--- config.mk ---
export PLATFORM = asap7
export DESIGN_NAME = sev_seg_scan_ctrl
export DESIGN_NICKNAME = d
export VERILOG_FILES = /design/src/rtl/sev_seg_pkg.sv /design/src/rtl/bin_to_bcd_seq.sv /design/src/rtl/sev_seg_scan_ctrl.sv
export SDC_FILE = /design/constraint.sdc
export NUM_CORES = 1
export LEC_CHECK = 0
export BUFFER_PORTS_ARGS = -buffer_cell BUFx2_ASAP7_75t_R
export CORE_MARGIN = 3
export CORE_UTILIZATION = 30
export CORNER = BC
export CTS_BUF_LIST = BUFx8_ASAP7_75t_R
export CTS_CLUSTER_DIAMETER = 30
export CTS_CLUSTER_SIZE = 40
export DETAILED_ROUTE_END_ITERATION = 6
export GPL_TIMING_DRIVEN = 1
export PLACE_DENSITY = 0.46
export SLEW_MARGIN = 15
export SYNTH_ARGS = -nofsm -noshare
export SYNTH_HDL_FRONTEND = slang
export SYNTH_SLANG_ARGS = --single-unit
--- constraint.sdc ---
# times in ps, capacitances in fF
create_clock -name clk -period 280 [get_ports clk]
set_clock_uncertainty 15 [all_clocks]
set_input_delay 28 -clock clk [delete_from_list [all_inputs] [get_ports clk]]
set_output_delay 28 -clock clk [all_outputs]
set_load 5 [all_outputs]
--- src/rtl/sev_seg_pkg.sv ---
// Shared definitions for the seven-segment scan controller: segment codes,
// the nibble encoder and the conversion FSM state type.
package sev_seg_pkg;

    localparam logic [6:0] SEG_0     = 7'h7E;
    localparam logic [6:0] SEG_1     = 7'h30;
    localparam logic [6:0] SEG_2     = 7'h6D;
    localparam logic [6:0] SEG_3     = 7'h79;
    localparam logic [6:0] SEG_4     = 7'h33;
    localparam logic [6:0] SEG_5     = 7'h5B;
    localparam logic [6:0] SEG_6     = 7'h5F;
    localparam logic [6:0] SEG_7     = 7'h70;
    localparam logic [6:0] SEG_8     = 7'h7F;
    localparam logic [6:0] SEG_9     = 7'h7B;
    localparam logic [6:0] SEG_A     = 7'h77;
    localparam logic [6:0] SEG_B     = 7'h1F;
    localparam logic [6:0] SEG_C     = 7'h4E;
    localparam logic [6:0] SEG_D     = 7'h3D;
    localparam logic [6:0] SEG_E     = 7'h4F;
    localparam logic [6:0] SEG_F     = 7'h47;
    localparam logic [6:0] SEG_BLANK = 7'h00;

    typedef enum logic {
        IDLE,
        CONV
    } state_t;

    // Active-high pattern, bit6 = segment a ... bit0 = segment g.
    function automatic logic [6:0] seg_encode(input logic [3:0] nibble);
        logic [6:0] code;
        code = SEG_BLANK;
        case (nibble)
            4'h0: code = SEG_0;
            4'h1: code = SEG_1;
            4'h2: code = SEG_2;
            4'h3: code = SEG_3;
            4'h4: code = SEG_4;
            4'h5: code = SEG_5;
            4'h6: code = SEG_6;
            4'h7: code = SEG_7;
            4'h8: code = SEG_8;
            4'h9: code = SEG_9;
            4'hA: code = SEG_A;
            4'hB: code = SEG_B;
            4'hC: code = SEG_C;
            4'hD: code = SEG_D;
            4'hE: code = SEG_E;
            4'hF: code = SEG_F;
        endcase
        return code;
    endfunction

endpackage

--- src/rtl/bin_to_bcd_seq.sv ---
// Iterative double-dabble converter: one bit per clock, MSB first, DATA_W
// iterations. done/bcd/overflow present the final iteration's result combinationally.
module bin_to_bcd_seq
    import sev_seg_pkg::*;
#(
    parameter int DATA_W     = 32,
    parameter int NUM_DIGITS = 8
) (
    input  logic                    clk,
    input  logic                    rst,
    input  logic                    start,
    input  logic [DATA_W-1:0]       bin,
    output logic                    busy,
    output logic                    done,
    output logic [NUM_DIGITS*4-1:0] bcd,
    output logic                    overflow
);

    localparam int BCD_W = NUM_DIGITS * 4;
    localparam int CNT_W = $clog2(DATA_W);

    state_t            r_state;
    state_t            w_state_next;
    logic [DATA_W-1:0] r_sh;
    logic [BCD_W-1:0]  r_bcd;
    logic [BCD_W-1:0]  w_adj;
    logic [BCD_W-1:0]  w_bcd_next;
    logic              r_ovf;
    logic              w_ovf_next;
    logic [CNT_W-1:0]  r_cnt;
    logic              w_last;

    // Bits shifted out of the top nibble are multiples of 10^NUM_DIGITS, so
    // dropping them leaves value mod 10^NUM_DIGITS and flags the overflow.
    always_comb begin
        w_adj = r_bcd;
        for (int unsigned i = 0; i < NUM_DIGITS; i++) begin
            if (r_bcd[i*4 +: 4] >= 4'd5) begin
                w_adj[i*4 +: 4] = r_bcd[i*4 +: 4] + 4'd3;
            end
        end
        w_bcd_next = {w_adj[BCD_W-2:0], r_sh[DATA_W-1]};
        w_ovf_next = r_ovf | w_adj[BCD_W-1];
    end

    assign w_last = (r_state == CONV) && (r_cnt == CNT_W'(DATA_W - 1));

    always_comb begin
        w_state_next = r_state;
        case (r_state)
            IDLE: if (start)  w_state_next = CONV;
            CONV: if (w_last) w_state_next = IDLE;
            default:          w_state_next = IDLE;
        endcase
    end

    always_ff @(posedge clk or posedge rst) begin
        if (rst) begin
            r_state <= IDLE;
            r_sh    <= '0;
            r_bcd   <= '0;
            r_ovf   <= 1'b0;
            r_cnt   <= '0;
        end else begin
            r_state <= w_state_next;
            if (r_state == IDLE && start) begin
                r_sh  <= bin;
                r_bcd <= '0;
                r_ovf <= 1'b0;
                r_cnt <= '0;
            end else if (r_state == CONV) begin
                r_sh  <= r_sh << 1;
                r_bcd <= w_bcd_next;
                r_ovf <= w_ovf_next;
                r_cnt <= r_cnt + 1'b1;
            end
        end
    end

    assign busy     = (r_state == CONV);
    assign done     = w_last;
    assign bcd      = w_bcd_next;
    assign overflow = w_ovf_next;

endmodule

--- src/rtl/sev_seg_scan_ctrl.sv ---
// Clocked seven-segment controller: captures a value as hex or decimal digits
// and time-multiplexes them onto a shared segment bus with optional zero blanking.
module sev_seg_scan_ctrl
    import sev_seg_pkg::*;
#(
    parameter int NUM_DIGITS = 8,
    parameter int DATA_W     = 32,
    parameter int SCAN_DIV   = 50000,
    parameter int ACTIVE_LOW = 0
) (
    input  logic                  clk,
    input  logic                  rst,
    input  logic [DATA_W-1:0]     value,
    input  logic                  load,
    input  logic                  hex_mode,
    input  logic                  blank_lz,
    output logic                  busy,
    output logic                  overflow,
    output logic [6:0]            seg,
    output logic [NUM_DIGITS-1:0] an
);

    localparam int DW    = NUM_DIGITS * 4;
    localparam int IDX_W = (NUM_DIGITS > 1) ? $clog2(NUM_DIGITS) : 1;
    localparam int PRE_W = $clog2(SCAN_DIV);

    logic                  w_busy;
    logic                  w_done;
    logic                  w_conv_ovf;
    logic [DW-1:0]         w_bcd;
    logic                  w_load_hex;
    logic                  w_load_dec;
    logic [DW-1:0]         w_hex_digits;
    logic                  w_hex_ovf;

    logic [DW-1:0]         r_digits;
    logic                  r_overflow;
    logic [PRE_W-1:0]      r_pre;
    logic [IDX_W-1:0]      r_idx;
    logic [6:0]            r_seg;
    logic [NUM_DIGITS-1:0] r_an;

    logic [NUM_DIGITS-1:0] w_nz_above;
    logic                  w_nz_acc;
    logic [3:0]            w_cur_digit;
    logic                  w_cur_nz;
    logic                  w_cur_blank;
    logic [6:0]            w_seg_next;
    logic [NUM_DIGITS-1:0] w_an_next;

    assign w_load_hex = load & hex_mode & ~w_busy;
    assign w_load_dec = load & ~hex_mode & ~w_busy;

    bin_to_bcd_seq #(
        .DATA_W     (DATA_W),
        .NUM_DIGITS (NUM_DIGITS)
    ) u_bin_to_bcd (
        .clk      (clk),
        .rst      (rst),
        .start    (w_load_dec),
        .bin      (value),
        .busy     (w_busy),
        .done     (w_done),
        .bcd      (w_bcd),
        .overflow (w_conv_ovf)
    );

    generate
        if (DATA_W > DW) begin : g_hex_trunc
            assign w_hex_digits = value[DW-1:0];
            assign w_hex_ovf    = |value[DATA_W-1:DW];
        end else begin : g_hex_ext
            assign w_hex_digits = DW'(value);
            assign w_hex_ovf    = 1'b0;
        end
    endgenerate

    always_ff @(posedge clk or posedge rst) begin
        if (rst) begin
            r_digits   <= '0;
            r_overflow <= 1'b0;
        end else if (w_load_hex) begin
            r_digits   <= w_hex_digits;
            r_overflow <= w_hex_ovf;
        end else if (w_done) begin
            r_digits   <= w_bcd;
            r_overflow <= w_conv_ovf;
        end
    end

    always_ff @(posedge clk or posedge rst) begin
        if (rst) begin
            r_pre <= '0;
            r_idx <= '0;
        end else if (r_pre == PRE_W'(SCAN_DIV - 1)) begin
            r_pre <= '0;
            r_idx <= (r_idx == IDX_W'(NUM_DIGITS - 1)) ? '0 : r_idx + 1'b1;
        end else begin
            r_pre <= r_pre + 1'b1;
        end
    end

    // w_nz_above[i]: some digit at position i or higher is non-zero.
    always_comb begin
        w_nz_above  = '0;
        w_nz_acc    = 1'b0;
        w_cur_digit = '0;
        w_cur_nz    = 1'b0;
        w_an_next   = '0;
        for (int unsigned k = 0; k < NUM_DIGITS; k++) begin
            w_nz_acc = w_nz_acc | (|r_digits[(NUM_DIGITS-1-k)*4 +: 4]);
            w_nz_above[NUM_DIGITS-1-k] = w_nz_acc;
        end
        for (int unsigned k = 0; k < NUM_DIGITS; k++) begin
            w_an_next[k] = (r_idx == IDX_W'(k));
            if (r_idx == IDX_W'(k)) begin
                w_cur_digit = r_digits[k*4 +: 4];
                w_cur_nz    = w_nz_above[k];
            end
        end
        w_cur_blank = blank_lz && (r_idx != '0) && !w_cur_nz;
        w_seg_next  = w_cur_blank ? SEG_BLANK : seg_encode(w_cur_digit);
    end

    always_ff @(posedge clk or posedge rst) begin
        if (rst) begin
            r_seg <= SEG_BLANK;
            r_an  <= '0;
        end else begin
            r_seg <= w_seg_next;
            r_an  <= w_an_next;
        end
    end

    assign busy     = w_busy;
    assign overflow = r_overflow;
    assign seg      = (ACTIVE_LOW != 0) ? ~r_seg : r_seg;
    assign an       = (ACTIVE_LOW != 0) ? ~r_an  : r_an;

endmodule

==> results of run 1 <==
-- area by class of cell --
class | count | area, sq um | share of cell area (%)
flip-flops and latches | 138 | 52.3 | 40.6
inverters | 122 | 5.37 | 4.17
multi-input cells | 412 | 45.7 | 35.5
clock buffers | 22 | 3.85 | 2.99
well taps | 136 | 3.97 | 3.08
tie cells | 138 | 6.04 | 4.69
clock inverters | 10 | 0.598 | 0.464
repair buffers | 141 | 10.9 | 8.49
-- Yosys cell counts, drive strengths merged (10+ instances only) --
cell type | number | share of area (%)
NAND2 | 31 | 2.6
OAI21 | 25 | 2.7
NOR2 | 27 | 2.2
BUF | 40 | 2.7
AO22 | 15 | 1.9
DFFASRHQN | 138 | 49
AOI21 | 10 | 1.1
INV | 122 | 5.0
AND2 | 46 | 3.8
AND3 | 14 | 1.2
OA211 | 15 | 1.6
AO221 | 48 | 6.6
XNOR2 | 10 | 1.5
AO21 | 34 | 2.8
OR3 | 35 | 2.9
OAI22 | 15 | 2.1
AO32 | 13 | 1.4
XOR2 | 15 | 2.3
OA21 | 19 | 1.8
-- layer usage --
metal	GRT usage [%]	vias to the layer above	routed length, um
M7	0	-	0
M6	0	0	0
M5	1.36	0	75
M4	1.84	38	176
M3	9.47	281	1220
M2	11.7	4429	1120
M1	-	2848	-
-- path summary, 6_finish.rpt --
kind                                              startpoint                                 end  slack (ps)  depth (start not counted)
max in group asynchronous                                rst   u_bin_to_bcd.r_bcd[7]$_DFFE_PP0P_         170                          5
max reg2reg                             r_idx[1]$_DFFE_PP0P_                    seg[4]$_DFF_PP0_          10                          8
max                                     r_idx[1]$_DFFE_PP0P_                    seg[4]$_DFF_PP0_          10                          8
min reg2reg                u_bin_to_bcd.r_sh[31]$_DFFE_PP0P_   u_bin_to_bcd.r_bcd[0]$_DFFE_PP0P_          24                          1
min in group asynchronous                                rst  u_bin_to_bcd.r_bcd[26]$_DFFE_PP0P_           7                          4
min                                                 value[7]    u_bin_to_bcd.r_sh[7]$_DFFE_PP0P_           4                          4
-- critical path: cells and delay by family (launching register included) --
family,cells,cell delay (ps)
compound gates,2,38
buf+inv,2,51
simple gates,4,109
flops,1,43
-- per-stage QoR --
stage	setup WS (ps)	area, sq um	cells	hold slack (ps)	util, %
after detailed placement	18.6	120	1028	23.2	34.8
after CTS	13.8	129	1118	0.0700	37.3
after global routing	5.89	129	1119	0.716	37.3
final	10.2	129	1119	3.88	37.3
after floorplan	3.88	112	850	15.9	-
after global placement	21.5	120	1028	22.7	34.8
-- cells by family after synthesis --
family	Yosys count	synth area share, %
AO/OA/AOI/OAI	204	23.5
XOR/XNOR	25	3.77
adder cells (fa/ha/maj)	1	0.123
buffers and inverters	162	7.76
flip-flops	138	49.2
other	1	0.0411
AND/OR/NAND/NOR	182	15.6
-- power breakdown --
| group | switching [mW] | internal (mW) |
|---|---|---|
| combinational | 0.689 | 0.722 |
| clock | 0.283 | 0.365 |
| sequential | 0.288 | 1.05 |
| total | 1.26 | 2.13 |
-- registers in the layout, summed over array words and instances (netlist names) --
register	flops
overflow	1
seg	7
r_digits	32
an	8
r_pre	16
u_bin_to_bcd.r_ovf	1
r_idx	3
u_bin_to_bcd.r_cnt	5
u_bin_to_bcd.busy	1
u_bin_to_bcd.r_sh	32
u_bin_to_bcd.r_bcd	32
==> results.sh, run 1 <==
export IMPL_diodes=0
export IMPL_ys_dominant_reg_cell="DFFASRHQNx1"
export IMPL_synth_avg_cell_area_sq_um=0.149
export IMPL_cts_num_sinks=138
export IMPL_cts_tree="done"
export IMPL_grt_overflow_total=0
export IMPL_wirelength_um=2590
export IMPL_status="complete, no violations"
export IMPL_hold_class="primary input to register"
export IMPL_yosysSeqAreaShare_pct=49.2
export IMPL_start_util_pct=30.8
export IMPL_crit_path_frequent_cell="BUFx3"
export IMPL_clockBufferDepth=2
export IMPL_cp_max_fo=13
export IMPL_gp_congestion=0.536
export IMPL_cp_slowest_cell="OR4x1"
export IMPL_cts_resized=0
export IMPL_ys_warn_count=1
export IMPL_cp_arrival_ps=297
export IMPL_min_period_ps=270
export IMPL_core_sq_um=345
export IMPL_routed_via_density=6.79
export IMPL_dr_pass1_iters=7
export IMPL_tightest_slew_ps=122
export IMPL_io_buffers=53
export IMPL_finalCritPeriodShare_pct=96.3
export IMPL_layout_common_cells="DFFASRHQNx1, TIEHIx1, INVx1"
export IMPL_path_cells="BUFx3, NOR2x1, NAND2x1, OAI22x1, OR4x1, BUFx3, OR3x1, OA211x2"
export IMPL_max_freq_mhz=3710
export IMPL_clock_root_buffer="BUFx8"
export IMPL_async_reset_ff_share_pct=100
export IMPL_path_class="register to register"
export IMPL_pin_count=54
export IMPL_startpoint_type="register"
export IMPL_grt_first_pass_wirelength_um=3890
export IMPL_clk_pin_slew_worst_paths_ps=13
export IMPL_drc_errors=0
export IMPL_hpwl_um=1840
export IMPL_drv_cap=0
export IMPL_synth_cells=713
export IMPL_num_vias=7596
export IMPL_peakVddDrop_mv=5.48
export IMPL_crit_path_end_kind="register"
export IMPL_required_ps=307
export IMPL_finalPower_mw=3.39
export IMPL_final_setup_tns_ps=0
export IMPL_clock_latency_ps=49
export IMPL_cts_buffers=17
export IMPL_num_rows=68
export IMPL_grt_use_total_pct=5.01
export IMPL_drive_gt1_share_pct=30.0
export IMPL_report_final_slew_viol_count=0
export IMPL_first_global_vias=6758
export IMPL_finalHoldViolCount=0
export IMPL_powerDensity_nw_per_um2=26400
export IMPL_finalSetupViolations=0
export IMPL_die_area_sq_um=616
export IMPL_die_x_um=24.8
export IMPL_ys_ff_latch=138
export IMPL_max_slew_margin_rel_pct=61.8
export IMPL_leakagePower_nw=59.3
export IMPL_slowest_delay_ps=52
export IMPL_rsz0062_at_grt="false"
export IMPL_grt_start_max_net_pins=63
export IMPL_ant_nets=0
export IMPL_synth_cell_types=30
export IMPL_drt_iter0_drc=213
export IMPL_synth_area_sq_um=106
export IMPL_hold_buffers=58
export IMPL_wire_per_inst_um=2.31
export IMPL_nets=1007
export IMPL_dieHeight_um=24.8
export IMPL_cts_setup_buffers=0
export IMPL_nFillCells=1737
export IMPL_syn2layout_area_growth_pct=21.1
export IMPL_htreeDepth=4
(Power assumes the default switching activity.)
==> run 2, diff against run 1 <==
CORE_ASPECT_RATIO = 0.9   (was not set)
CORE_MARGIN = not set   (was 3)
MAX_ROUTING_LAYER = M5   (was not set)
==> results.sh, run 2 (same netlist as run 1, synthesis figures left out) <==
export IMPL_rsz0062_at_grt="false"
export IMPL_status="complete, no violations"
export IMPL_leakagePower_nw=59.5
export IMPL_cts_buffers=17
export IMPL_nets=1008
export IMPL_clock_latency_ps=50
export IMPL_dieHeight_um=19.9
export IMPL_crit_path_end_kind="register"
export IMPL_pin_count=54
export IMPL_finalSetupViolations=0
export IMPL_clockBufferDepth=2
export IMPL_wirelength_um=2480
export IMPL_die_area_sq_um=434
export IMPL_grt_overflow_total=0
export IMPL_powerDensity_nw_per_um2=26300
export IMPL_htreeDepth=4
export IMPL_rr_endpoint="r_pre[15]$_DFF_PP0_"
export IMPL_num_rows=65
export IMPL_peakVddDrop_mv=5.13
export IMPL_tightest_slew_ps=127
export IMPL_grt_use_total_pct=9.25
export IMPL_cp_arrival_ps=285
export IMPL_die_x_um=21.8
export IMPL_clock_root_buffer="BUFx8"
export IMPL_syn2layout_area_growth_pct=21.1
export IMPL_dr_pass1_iters=4
export IMPL_setup_slack_ps=14.7
export IMPL_min_period_ps=265
export IMPL_io_buffers=53
export IMPL_drt_iter0_drc=241
export IMPL_final_setup_tns_ps=0
export IMPL_hold_class="primary input to register"
export IMPL_fin_area_sq_um=129
export IMPL_hold_path_end="u_bin_to_bcd.busy$_DFF_PP0_"
export IMPL_placed_area_sq_um=120
export IMPL_gp_congestion=0.587
export IMPL_wire_per_inst_um=2.23
export IMPL_slowest_delay_ps=43
export IMPL_finalHoldViolCount=0
export IMPL_startpoint_type="register"
export IMPL_max_slew_margin_rel_pct=60.2
export IMPL_cp_max_fo=4
export IMPL_path_cells="OR4x1, OR5x1, OR5x1, OR3x1, OR2x2, XOR2x2, AND2x4"
export IMPL_min_path_cells=4
export IMPL_cp_slowest_cell="DFFASRHQNx1"
export IMPL_grt_start_max_net_pins=52
export IMPL_clk_pin_slew_worst_paths_ps=13
export IMPL_crit_path_frequent_cell="OR5x1"
export IMPL_cts_num_sinks=138
export IMPL_layout_common_cells="DFFASRHQNx1, TIEHIx1, INVx1"
export IMPL_r2r_cells=7
export IMPL_drc_errors=0
export IMPL_first_global_vias=6785
export IMPL_drv_cap=0
export IMPL_largestRegisters="r_digits: 32 flops, u_bin_to_bcd.r_bcd: 32 flops, u_bin_to_bcd.r_sh: 32 flops"
export IMPL_report_final_slew_viol_count=0
export IMPL_r2r_slack_ps=15
export IMPL_max_freq_mhz=3770
export IMPL_routed_via_density=6.96
export IMPL_core_sq_um=347
export IMPL_required_ps=300
export IMPL_path_class="register to register"
export IMPL_ant_nets=0
export IMPL_cts_tree="done"
export IMPL_num_vias=7758
export IMPL_finalPower_mw=3.39
export IMPL_finalCritPeriodShare_pct=94.7
export IMPL_start_util_pct=30.6
export IMPL_min_from="load"
export IMPL_r2r_start="r_pre[2]$_DFF_PP0_"
export IMPL_diodes=0
export IMPL_drive_gt1_share_pct=30.5
export IMPL_grt_first_pass_wirelength_um=3830
export IMPL_pre_cts_slack_ps=1.52
export IMPL_hpwl_um=1730
## run 2: layout make-up
type                    count  area (sq um)
clock buffers              18          3.15
clock inverters            14          1.17
fillers                  1749           218
inverters                 122          5.37
multi-input cells         412          45.7
flip-flops and latches    138          52.3
well taps                 130          3.79
tie cells                 138          6.04
repair buffers            142          11.2
## run 2: worst max path at each step
stage / startpoint / endpoint / slack, ps / depth (start not counted)
final: r_pre[2]$_DFF_PP0_ / r_pre[15]$_DFF_PP0_ / 15 / 7
after detailed placement: r_idx[0]$_DFFE_PP0P_ / seg[3]$_DFF_PP0_ / 2 / 7
after CTS: r_idx[0]$_DFFE_PP0P_ / seg[3]$_DFF_PP0_ / 9 / 7
after global routing: r_pre[2]$_DFF_PP0_ / r_pre[15]$_DFF_PP0_ / 8 / 7
after global placement: r_idx[0]$_DFFE_PP0P_ / seg[3]$_DFF_PP0_ / 2 / 7
after floorplan: r_pre[0]$_DFF_PP0_ / r_pre[15]$_DFF_PP0_ / 4 / 7
## run 2: worst max-delay path: cells and delay by family, from the launching register on
kind | cells | cell delay [ps]
XOR/XNOR | 1 | 25
flip-flops | 1 | 43
AND/OR/NAND/NOR | 6 | 166
## run 2: power breakdown
part / leakage [nW] / total, mW / internal [mW] / switching [mW]
Combinational: 40.5 / 1.42 / 0.727 / 0.693
Sequential: 15.4 / 1.33 / 1.04 / 0.288
Clock: 3.59 / 0.639 / 0.318 / 0.322
## run 2: metrics by stage
step	utilization [%]	std cells	hold slack (ps)
2_1_floorplan	-	850	15.9
3_3_place_gp	34.5	1020	26.5
3_5_place_dp	34.5	1020	26.9
4_1_cts	37.1	1112	0.0297
5_1_grt	37.1	1114	0.258
6_report	37.1	1114	2.62
## run 2: routing by layer
layer	GRT usage, %	part of all wire [%]	wire, um
M7	-	0	0
M3	13.4	47	1170
M4	1.82	5.6	138
M6	-	0	0
M5	1.81	2.1	53
M2	17.8	45	1120
## run 2: repair_timing
action                                 CTS  global route
setup buffers                            0             1
gates cloned                             0             0
hold buffers                            60             1
gates resized for setup                  1             0
endpoints found under the hold margin  113             1
setup endpoints to repair                1             1
